[config.mk]
export PLATFORM = asap7
export DESIGN_NAME = pulse_train_gen
export DESIGN_NICKNAME = d
export VERILOG_FILES = /design/src/rtl/pulse_train_gen.sv
export SDC_FILE = /design/constraint.sdc
export NUM_CORES = 1
export LEC_CHECK = 0
export BUFFER_PORTS_ARGS = -buffer_cell BUFx2_ASAP7_75t_R
export CAP_MARGIN = 20
export CORE_MARGIN = 1
export CORE_UTILIZATION = 35
export CORNER = TC
export CTS_CLUSTER_SIZE = 24
export DETAILED_ROUTE_END_ITERATION = 12
export PLACE_DENSITY = 0.57
export SLEW_MARGIN = 20
export SYNTH_ARGS = -nofsm -noshare
export SYNTH_HDL_FRONTEND = slang
export SYNTH_SLANG_ARGS = --single-unit
[constraint.sdc]
# times in ps, capacitances in fF
create_clock -name clk -period 560 [get_ports clk]
set_input_delay 0 -clock clk [delete_from_list [all_inputs] [get_ports clk]]
set_output_delay 0 -clock clk [all_outputs]
set_load 0.5 [all_outputs]
[src/rtl/pulse_train_gen.sv]
// Burst pulse generator: emits `count` one-cycle pulses separated by `gap` idle cycles,
// then a one-cycle done strobe. All outputs are driven straight from flops.
module pulse_train_gen #(
  parameter int unsigned CNT_WIDTH = 64,
  parameter int unsigned GAP_WIDTH = 16
) (
  input  logic                 clk,
  input  logic                 rst,
  input  logic                 start,
  input  logic [CNT_WIDTH-1:0] count,
  input  logic [GAP_WIDTH-1:0] gap,
  input  logic                 abort,
  output logic                 busy,
  output logic                 pulse,
  output logic                 done,
  output logic [CNT_WIDTH-1:0] sent
);

  localparam logic [1:0] StIdle  = 2'd0;
  localparam logic [1:0] StPulse = 2'd1;
  localparam logic [1:0] StGap   = 2'd2;
  localparam logic [1:0] StDone  = 2'd3;

  logic [1:0]           state_q, state_d;
  logic [CNT_WIDTH-1:0] cnt_q, cnt_d;
  logic [GAP_WIDTH-1:0] gap_q, gap_d;
  logic [GAP_WIDTH-1:0] gcnt_q, gcnt_d;
  logic [CNT_WIDTH-1:0] sent_q, sent_d;
  logic [CNT_WIDTH-1:0] sent_inc;
  logic                 busy_q, busy_d;
  logic                 pulse_q, pulse_d;
  logic                 done_q, done_d;

  assign sent_inc = sent_q + CNT_WIDTH'(1);

  always_comb begin
    state_d = state_q;
    cnt_d   = cnt_q;
    gap_d   = gap_q;
    gcnt_d  = gcnt_q;
    sent_d  = sent_q;

    unique case (state_q)
      StIdle: begin
        if (start) begin
          sent_d = '0;
          if (count != '0) begin
            cnt_d   = count;
            gap_d   = gap;
            state_d = StPulse;
          end else begin
            state_d = StDone;
          end
        end
      end

      StPulse: begin
        sent_d = sent_inc;
        // Abort beats the final-pulse condition: the pulse still counts, but no done.
        if (abort) begin
          state_d = StIdle;
        end else if (sent_inc == cnt_q) begin
          state_d = StDone;
        end else if (gap_q == '0) begin
          state_d = StPulse;
        end else begin
          gcnt_d  = gap_q;
          state_d = StGap;
        end
      end

      StGap: begin
        gcnt_d = gcnt_q - GAP_WIDTH'(1);
        if (abort) begin
          state_d = StIdle;
        end else if (gcnt_q == GAP_WIDTH'(1)) begin
          state_d = StPulse;
        end
      end

      StDone: begin
        state_d = StIdle;
      end

      default: begin
        state_d = StIdle;
      end
    endcase

    // Outputs are registered copies of the next-state decode, so they align with state_q.
    busy_d  = (state_d != StIdle);
    pulse_d = (state_d == StPulse);
    done_d  = (state_d == StDone);
  end

  always_ff @(posedge clk) begin
    if (rst) begin
      state_q <= StIdle;
      cnt_q   <= '0;
      gap_q   <= '0;
      gcnt_q  <= '0;
      sent_q  <= '0;
      busy_q  <= 1'b0;
      pulse_q <= 1'b0;
      done_q  <= 1'b0;
    end else begin
      state_q <= state_d;
      cnt_q   <= cnt_d;
      gap_q   <= gap_d;
      gcnt_q  <= gcnt_d;
      sent_q  <= sent_d;
      busy_q  <= busy_d;
      pulse_q <= pulse_d;
      done_q  <= done_d;
    end
  end

  assign busy  = busy_q;
  assign pulse = pulse_q;
  assign done  = done_q;
  assign sent  = sent_q;

endmodule

==> results.tsv, run 1 <==
stage	metric	value	unit
pwr	switching_power	0.2575	mW
flow_run	max_cap_viol	0	
layout	postLayoutCoreUtil	46.77	%
grt	grt_pass1_wl	6.730	mm
floorplanning	area_enclosed_by_the_die_boundary	508.6	um2
yosys	synth_sequential_area_ratio	32.54	%
clocking	clkSinkCount	165	
sta	report.final.setup_viol	0	
worst_setup_path	critical_path.endpoint_type	flip-flop	
pwr	combinational_fraction_of_design_power	20.7	%
sta	clk_skew	6.815	ps
clocking	cts_root_buffer_type	BUFx4_ASAP7_75t_R	
sta	grt_setup_unrepaired	no	
detailed_routing	route.detailed.drc	0	
worst_setup_path	required	637	ps
yosys	syn-num-nets	1261	
worst_setup_path	timing.critical_path.depth	13	
layout	layout_common_cells	BUFx2_ASAP7_75t_R (481), DFFHQNx1_ASAP7_75t_R (165), NAND2x1_ASAP7_75t_R (115)	
floorplanning	chipWidth	22.55	um
pwr	power.share.clock	37.9	%
floorplanning	placement_rows	75	
layout	mostFrequentLayoutCell	BUFx2_ASAP7_75t_R	
detailed_routing	vias_per_cell	7.415	
layout	synthToLayoutAreaGrowth	31.45	%
yosys	synth_seq_cells	165	
hold_path	worstHoldPathType	in2reg	
yosys	synth-xor-area-share	8.353	%
pwr	seqPwrFrac	41.3	%
floorplanning	core_region_area	415.5	um2
layout	insertedDiodeCount	0	
clocking	worst_setup_hold_path_clk_slew	19	ps
worst_setup_path	cp_data_arrival_time	627	ps
worst_setup_path	crit_chain	OR4x1, OR3x1, BUFx6f, OR3x2, OR3x1, XNOR2x2, XOR2x2, AND5x1, AND5x1, AO21x2, BUFx3, AND3x1, OA21x2	
layout	drive_above_1_share	53.33	%
clocking	cts.path.max_buffers	2	
detailed_routing	drt_first_iter_violations	279	
clocking	clk_latency	91	ps
yosys	area_fraction_in_compound_gates_after_synthesis	21.79	%
yosys	post_synth_and_or_nand_nor_area_fraction	29.92	%
worst_setup_path	critPathMaxFanout	20	
worst_setup_path	critical_path_class	reg2reg	
clocking	cts_tree	built	
worst_setup_path	critPathBufInv	2	
placed_design	placed_area	163.1	um2
layout	layout.nets	1753	
yosys	synthesis.area	147.8	um2
pwr	power_report.internal_total	0.6916	mW
grt	groute.usage.overall	10.77	%
floorplanning	die_h	22.55	um
sta	setup_ws	10.25	ps
status	run_status	complete, no violations	
yosys	ys.warnings.count	1	
hold_path	min_path_cells	6	
placed_design	dpl_wire_length	3.301	mm
layout	fillerInstances	2070	
clocking	count_of_h_tree_levels_built_during_cts	4	
clocking	cts_inserted_buffers	17	
placed_design	port-buffer-count	150	
sta	least_margin_pin_slew	245.1	ps
placed_design	detailedPlace.worstSlack	10.24	ps
detailed_routing	drt_pass1_iterations	4	
pwr	total_power	0.9493	mW
detailed_routing	antenna_violating_nets_post_route	0	
worst_setup_path	cpLargestDelayFamily	simple AND/OR/NAND/NOR gates	
sta	post-route-min-period	549.7	ps
yosys	postSynthAreaPerCell	0.1256	um2
floorplanning	initial_core_util	35.58	%
worst_setup_path	slowest_delay	55	ps
yosys	postSynth.asyncResetShare	0	%
placed_design	placed_cells	1464	
yosys	synth_comb_area_leader	simple AND/OR/NAND/NOR gates	
hold_path	min_from	rst	
sta	timing.final.hold_violations	0	
worst_setup_path	worst-r2r-cell-count	13	
floorplanning	ios	151	
grt	grt_max_degree	61	
yosys	synth.distinct_cells	38	
worst_setup_path	timing.critical_path.from	sent[10]	
pwr	irDropWorstVdd	1930	uV
sta	final_worst_path_period_share	98.17	%
sta	worst_slew_margin_rel	23.39	%
layout	fin_area	194.3	um2
detailed_routing	via_count	13590	
pwr	swShare	27.13	%
pwr	power-per-cell-area	4885	mW/mm2
worst_setup_path	slowest_stage	DFFHQNx1_ASAP7_75t_R	
layout	final_cell_count_no_fill	1832	
yosys	yosys.area_share.adder	0	%
yosys	postSynth.topFlopCell	DFFHQNx1_ASAP7_75t_R	
sta	count_of_final_max_slew_check_failures	0	
sta	max_clock_freq	1819	MHz
pwr	leakage	187.0	nW
grt	first_global_vias	12230	
worst_setup_path	kind_of_launch_point_of_the_worst_setup_path	flip-flop	
detailed_routing	route.detailed.wl_per_inst	2.552	um
worst_setup_path	critical_path.reg2reg.startpoint	sent[10]	
yosys	synth_cells	1177	
placed_design	globalplace.congestion	0.6065	
grt	grt_remaining_overflow	0	
detailed_routing	drt_total_wl	4.675	mm
power by group through the flow:
| stage | clock network [mW] | registers [mW] | logic [mW] |
|---|---|---|---|
| finish | 0.360 | 0.392 | 0.197 |
| global route | 0.372 | 0.393 | 0.204 |
| CTS | 0.362 | 0.393 | 0.190 |
| detailed placement | 0 | 0.405 | 0.148 |
| global placement | 0 | 0.405 | 0.148 |
| floorplan | 0 | 0.399 | 0.126 |
synth_stat cells (41+ instances only):
cell,number,share of area [%]
XNOR2x2_ASAP7_75t_R,53,5.7
OR4x1_ASAP7_75t_R,47,3.2
OA21x2_ASAP7_75t_R,43,3.0
OA211x2_ASAP7_75t_R,94,7.4
AO21x1_ASAP7_75t_R,66,3.9
OR3x1_ASAP7_75t_R,51,3.0
NOR2x1_ASAP7_75t_R,41,2.4
NAND2x1_ASAP7_75t_R,114,6.7
BUFx2_ASAP7_75t_R,75,3.7
AND2x2_ASAP7_75t_R,59,3.5
DFFHQNx1_ASAP7_75t_R,165,33
INVx1_ASAP7_75t_R,101,3.0
final cells by class:
| cell class | instances | area, um2 | area share [%] |
|---|---|---|---|
| multi-input combinational | 830 | 89.00 | 45.79 |
| sequential | 165 | 48.11 | 24.76 |
| timing repair buffer | 554 | 41.87 | 21.55 |
| clock buffer | 25 | 5.307 | 2.731 |
| inverter | 101 | 4.447 | 2.288 |
| tap | 150 | 4.374 | 2.251 |
| clock inverter | 7 | 1.225 | 0.6302 |
worst paths after layout:
check | end | slack, ps
min | sent[36] | 6
max reg2reg | gcnt_q[15] | 10
max | gcnt_q[15] | 10
min reg2reg | gcnt_q[9] | 71
sequential cells by signal, summed over array words and instances, names as in the netlist:
signal,count
cnt_q,64
sent,64
gap_q,16
gcnt_q,16
state_q,2
busy,1
done,1
pulse,1
through the flow:
| stage | setup TNS [ps] | hold WS (ps) |
|---|---|---|
| after global routing | 0 | 2.559 |
| after floorplan | -5.602 | 19.40 |
| after CTS | 0 | -9.233 |
| after detailed placement | 0 | 35.91 |
| after global placement | 0 | 35.91 |
| final | 0 | 6.251 |
routing by layer:
metal	vias up	global-route usage [%]	routed length (um)
M3	855	22.77	2370
M6	0	0	0
M1	5180	-	-
M7	-	0	0
M4	130	3.016	403
M5	0	2.648	125
M2	7420	23.68	1776
timing repair:
item                       in CTS  in global routing
setup buffers                   0                  4
resized for setup               0                  6
setup endpoints to repair       0                 14
hold endpoints to repair      104                 30
hold buffers                  300                 30
kinds of logic after synthesis:
kind of cell | Yosys count
and+or+nand+nor | 463
AOI/OAI and AO/OA | 289
buffers and inverters | 183
DFF | 165
xor gates and xnor gates | 77
tightest hold or removal path: stages:
cell	delay, ps
BUFx2_ASAP7_75t_R	13
BUFx2_ASAP7_75t_R	16
BUFx2_ASAP7_75t_R	16
BUFx2_ASAP7_75t_R	31
AO221x1_ASAP7_75t_R	26
INVx1_ASAP7_75t_R	7
Power figures use the tool's default switching activity.
==> run 2: changes to the inputs <==
CORE_MARGIN = default   (was 1)
CORE_UTILIZATION = 50   (was 35)
PLACE_DENSITY = 0.75   (was 0.57)
==> run 2 against run 1 <==
Against the previous run:
- clock-buffer cell count is 4 lower
- combinational power about the same
- clock power down 2%
- worst setup slack worse by 3.5 ps
- sequential power about the same
- largest power group unchanged
- die area down 28%
- global-route usage rose by 3.1 points
==> results.tsv, run 2 (same netlist as run 1, synthesis figures left out) <==
stage	metric	value	unit
status	run_status	complete, no violations	
detailed_routing	drt_first_iter_violations	370	
clocking	clkSinkCount	165	
floorplanning	die_h	19.20	um
detailed_routing	route.detailed.drc	0	
clocking	worst_setup_hold_path_clk_slew	19	ps
worst_setup_path	critical_path.reg2reg.startpoint	sent[3]	
grt	first_global_vias	12370	
worst_setup_path	cp_data_arrival_time	633	ps
clocking	count_of_h_tree_levels_built_during_cts	4	
clocking	cts_root_buffer_type	BUFx4_ASAP7_75t_R	
layout	fin_area	193.7	um2
sta	max_clock_freq	1808	MHz
sta	report.final.setup_viol	0	
sta	timing.final.hold_violations	0	
detailed_routing	detailroute.wirelength.m3	2.264	mm
layout	layout.nets	1744	
sta	worst_slew_margin_rel	22.56	%
flow_run	max_cap_viol	0	
clocking	cts_inserted_buffers	17	
sta	final_worst_path_period_share	98.79	%
floorplanning	area_enclosed_by_the_die_boundary	368.4	um2
worst_setup_path	critPathBufInv	3	
worst_setup_path	cpLargestDelayFamily	simple AND/OR/NAND/NOR gates	
placed_design	globalplace.congestion	0.6281	
hold_path	holdPathEnd	cnt_q[57]	
worst_setup_path	ff2ff_setup_slack	7	ps
detailed_routing	via_count	13890	
clocking	clk_latency	89	ps
grt	grt_remaining_overflow	0	
worst_setup_path	critical_path_class	reg2reg	
hold_path	min_from	count[57]	
pwr	power-per-cell-area	4858	mW/mm2
sta	post-route-min-period	553.2	ps
worst_setup_path	crit_top_cell	BUFx6f_ASAP7_75t_R	
detailed_routing	route.layer.m2.wl	1.459	mm
worst_setup_path	timing.critical_path.depth	14	
floorplanning	chipWidth	19.20	um
sta	clk_skew	7.959	ps
pwr	irDropWorstVdd	2814	uV
worst_setup_path	slowest_stage	OR5x1_ASAP7_75t_R	
worst_setup_path	slowest_delay	63	ps
sta	least_margin_pin_slew	247.8	ps
layout	synthToLayoutAreaGrowth	31.02	%
clocking	cts_tree	built	
detailed_routing	antenna_violating_nets_post_route	0	
hold_path	worstHoldPathType	in2reg	
floorplanning	ios	151	
placed_design	dpl_wire_length	2.902	mm
worst_setup_path	kind_of_launch_point_of_the_worst_setup_path	flip-flop	
placed_design	placed_area	162.1	um2
detailed_routing	route.detailed.wl_per_inst	2.438	um
floorplanning	core_region_area	291.2	um2
clocking	cts.path.max_buffers	2	
hold_path	min_path_cells	5	
placed_design	port-buffer-count	150	
grt	grt_pass1_wl	6.448	mm
sta	count_of_final_max_slew_check_failures	0	
pwr	leakage	185.8	nW
worst_setup_path	timing.critical_path.from	sent[3]	
worst_setup_path	crit_chain	OR5x1, OR3x1, BUFx6f, OR4x1, OR3x2, BUFx6f, OR2x2, XNOR2x2, AND3x1, AND5x1, AO21x2, BUFx4f, NAND2x2, AO32x1	
floorplanning	initial_core_util	50.77	%
worst_setup_path	regToRegEndpoint	gcnt_q[1]	
grt	groute.usage.overall	13.88	%
detailed_routing	drt_pass1_iterations	4	
worst_setup_path	required	640	ps
grt	grt_max_degree	95	
layout	mostFrequentLayoutCell	BUFx2_ASAP7_75t_R	
layout	insertedDiodeCount	0	
detailed_routing	m4RoutedLength	544	um
sta	final_layout_setup_total_negative_slack	0	ps
detailed_routing	vias_per_cell	7.723	
worst_setup_path	critical_path.endpoint_type	flip-flop	
detailed_routing	drt_total_wl	4.386	mm
worst_setup_path	critPathMaxFanout	20	
layout	drive_above_1_share	53.20	%
worst_setup_path	worst-r2r-cell-count	14	
floorplanning	placement_rows	63	
layout	layout_common_cells	BUFx2_ASAP7_75t_R (475), DFFHQNx1_ASAP7_75t_R (165), NAND2x1_ASAP7_75t_R (114)	
sta	worst_hold_slack	2.140	ps
run 2: tightest hold or removal path, cell delays in order:
cell and delay (ps):
BUFx2_ASAP7_75t_R 15, BUFx2_ASAP7_75t_R 20, BUFx2_ASAP7_75t_R 19, OA211x2_ASAP7_75t_R 30
BUFx2_ASAP7_75t_R 18
run 2: metal layers:
metal  share of wire [%]  track usage, %  up-vias
M1                     -               -     5160
M2                    33           30.46     7430
M3                    52           29.65     1162
M4                    12           4.089      140
M5                   2.6           3.014        2
M6                 0.068               0        0
M7                     0               0        -
run 2: worst max path at each step:
| stage | slack [ps] | to |
|---|---|---|
| floorplan | -6 | gcnt_q[0] |
| global placement | 4 | gcnt_q[7] |
| finish | 7 | gcnt_q[1] |
| global route | -0.5 | gcnt_q[12] |
| detailed placement | 0.9 | gcnt_q[5] |
| CTS | 0.03 | gcnt_q[5] |
run 2: final cells by class:
class                   instances  area (um2)
clock buffers                  21       4.651
clock inverters                11       2.595
fillers                      1382       97.48
inverters                     101       4.447
multi-input cells             829       89.03
flip-flops and latches        165       48.11
well taps                     126       3.674
repair buffers                546       41.19
run 2: through the flow:
| step | std cells | setup slack [ps] | total power [mW] | utilization [%] |
|---|---|---|---|---|
| final | 1799 | 6.803 | 0.9409 | 66.52 |
| after global routing | 1799 | -0.5017 | 0.9573 | 66.52 |
| after CTS | 1766 | 0.02776 | 0.9311 | 65.56 |
| after detailed placement | 1439 | 0.8797 | 0.5507 | 55.69 |
| after global placement | 1439 | 3.887 | 0.5501 | 55.69 |
| after floorplan | 1177 | -5.602 | 0.5248 | - |
run 2: power breakdown:
group	total, mW	switching, mW	leakage [nW]	internal [mW]
registers	0.392	0.0202	36.8	0.371
clock network	0.353	0.162	8.87	0.191
logic	0.197	0.0831	140	0.113
run 2: repair_timing:
| action | in CTS | in global routing |
|---|---|---|
| hold endpoints to repair | 102 | 30 |
| resized for setup | 0 | 7 |
| hold buffers | 295 | 30 |
| endpoints found under the setup margin | 0 | 15 |
| setup buffers | 0 | 3 |
==> run 3: changes to the inputs <==
MAX_ROUTING_LAYER = M5   (was default)
==> run 3 against run 2 <==
Against the previous run:
- via count is 0.37% higher
- clock power is 9.1% higher
- combinational power hardly changed
- global-route usage is 4.4 points higher
- critical endpoint unchanged
- fmax is 1.0% higher
- clock-buffer cell count is 2 higher
- total power is 3.5% higher
- critical path depth stayed put
- worst setup slack better by 5.7 ps
- wire length is 1.6% higher
- final area is 0.63% higher
==> results.tsv, run 3 (same netlist as run 1, synthesis figures left out) <==
stage	metric	value	unit
pwr	total_power	0.9736	mW
sta	count_of_final_max_slew_check_failures	0	
layout	layout.nets	1747	
floorplanning	core_region_area	291.2	um2
clocking	cts_inserted_buffers	17	
worst_setup_path	critPathMaxFanout	11	
clocking	cts_tree	built	
detailed_routing	route.detailed.drc	0	
placed_design	placed_cells	1438	
sta	report.final.setup_viol	0	
sta	worst_hold_slack	0.3347	ps
sta	post-route-min-period	547.5	ps
sta	max_clock_freq	1827	MHz
grt	grt_remaining_overflow	0	
grt	grt_pass1_wl	6.484	mm
floorplanning	ios	151	
sta	grt_setup_unrepaired	no	
sta	setup_ws	12.55	ps
grt	groute.usage.overall	18.27	%
worst_setup_path	cp_data_arrival_time	627	ps
layout	fillerInstances	1378	
floorplanning	placement_rows	63	
detailed_routing	route.detailed.wl_per_inst	2.473	um
clocking	cts_root_buffer_type	BUFx4_ASAP7_75t_R	
placed_design	dpl_wire_length	2.911	mm
clocking	clkSinkCount	165	
sta	least_margin_pin_slew	242.3	ps
detailed_routing	drt_first_iter_violations	401	
floorplanning	die_h	19.20	um
pwr	irDropWorstVdd	2608	uV
detailed_routing	antenna_violating_nets_post_route	0	
flow_run	max_cap_viol	0	
clocking	cts.path.max_buffers	2	
layout	final_cell_count_no_fill	1802	
grt	grt_max_degree	105	
worst_setup_path	slowest_stage	OR5x1_ASAP7_75t_R	
worst_setup_path	slowest_delay	60	ps
worst_setup_path	kind_of_launch_point_of_the_worst_setup_path	flip-flop	
placed_design	globalplace.congestion	0.7106	
sta	worst_slew_margin_rel	24.29	%
placed_design	placed_area	162.1	um2
clocking	worst_setup_hold_path_clk_slew	19	ps
detailed_routing	vias_per_cell	7.739	
floorplanning	chipWidth	19.20	um
grt	first_global_vias	12140	
floorplanning	area_enclosed_by_the_die_boundary	368.4	um2
layout	synthToLayoutAreaGrowth	31.84	%
clocking	clk_latency	91	ps
hold_path	worstHoldPathType	in2reg	
worst_setup_path	critical_path_class	reg2reg	
detailed_routing	drt_pass1_iterations	4	
status	run_status	complete, no violations	
floorplanning	initial_core_util	50.77	%
worst_setup_path	worst-r2r-cell-count	14	
detailed_routing	via_count	13950	
hold_path	min_path_cells	5	
detailed_routing	drt_total_wl	4.456	mm
sta	final_worst_path_period_share	97.76	%
sta	clk_skew	8.649	ps
layout	drive_above_1_share	53.28	%
worst_setup_path	timing.critical_path.depth	14	
worst_setup_path	critical_path.endpoint_type	flip-flop	
placed_design	detailedPlace.worstSlack	-0.1302	ps
pwr	power-per-cell-area	4995	mW/mm2
worst_setup_path	required	639	ps
layout	insertedDiodeCount	0	
layout	fin_area	194.9	um2
worst_setup_path	cpLargestDelayFamily	simple AND/OR/NAND/NOR gates	
layout	layout_common_cells	BUFx2_ASAP7_75t_R (477), DFFHQNx1_ASAP7_75t_R (165), NAND2x1_ASAP7_75t_R (114)	
layout	postLayoutCoreUtil	66.94	%
worst_setup_path	critPathBufInv	3	
clocking	count_of_h_tree_levels_built_during_cts	4	
sta	timing.final.hold_violations	0	
sta	final_layout_setup_total_negative_slack	0	ps
placed_design	port-buffer-count	150	
pwr	leakage	187.6	nW
layout	mostFrequentLayoutCell	BUFx2_ASAP7_75t_R	
worst_setup_path	crit_chain	OR5x1, OR3x1, BUFx6f, OR3x1, BUFx3, OA211x2, AO21x1, OR5x1, NOR2x1, AND5x2, AO21x2, BUFx6f, NAND2x2, AO32x1	
[run 3: changes by cell type in the layout (fill, tap and decap cells not counted), sizes merged]
cell,change
CKINVDC,+2
INV,-4
BUF,+5
[run 3: final timing paths]
check | startpoint | endpoint | slack, ps
setup / recovery | sent[3] | gcnt_q[1] | 13
hold / removal | count[57] | cnt_q[57] | 0.3
setup reg to reg | sent[3] | gcnt_q[1] | 13
hold reg to reg | gcnt_q[9] | gcnt_q[9] | 73
[run 3: final cells by class]
cell class | instances | area, um2 | share of cell area [%]
Timing Repair Buffer | 549 | 41.48 | 21.28
Multi-Input combinational cell | 829 | 89.03 | 45.67
Clock buffer | 23 | 5.438 | 2.790
Sequential cell | 165 | 48.11 | 24.68
Clock inverter | 9 | 2.741 | 1.406
Inverter | 101 | 4.447 | 2.281
Tap cell | 126 | 3.674 | 1.885
[run 3: routing by layer]
layer  up-vias  track usage, %  wire (um)
M6           0               -          0
M3        1162           29.85       2258
M1        5166               -          -
M4         189           3.758        538
M7           -               -          0
M2        7428           30.85       1485
M5           0           3.439        174
[run 3: worst register-to-register path, stage by stage (launching register included)]
cell	delay [ps]
DFFHQNx1_ASAP7_75t_R	54
OR5x1_ASAP7_75t_R	60
OR3x1_ASAP7_75t_R	43
BUFx6f_ASAP7_75t_R	28
OR3x1_ASAP7_75t_R	45
BUFx3_ASAP7_75t_R	29
OA211x2_ASAP7_75t_R	32
AO21x1_ASAP7_75t_R	25
OR5x1_ASAP7_75t_R	46
NOR2x1_ASAP7_75t_R	16
AND5x2_ASAP7_75t_R	45
AO21x2_ASAP7_75t_R	36
BUFx6f_ASAP7_75t_R	26
NAND2x2_ASAP7_75t_R	19
AO32x1_ASAP7_75t_R	37
[run 3: repair_timing]
action / 4_1_cts / 5_1_grt
setup buffers: 0 / 5
gates cloned: 0 / 1
gates resized for setup: 2 / 7
hold buffers: 295 / 31
pin swaps: 0 / 8
endpoints found under the setup margin: 10 / 14
hold endpoints to repair: 102 / 31
[run 3: power breakdown]
group	internal [mW]	switching, mW
sequential	0.371	0.0202
clock	0.220	0.165
combinational	0.114	0.0839
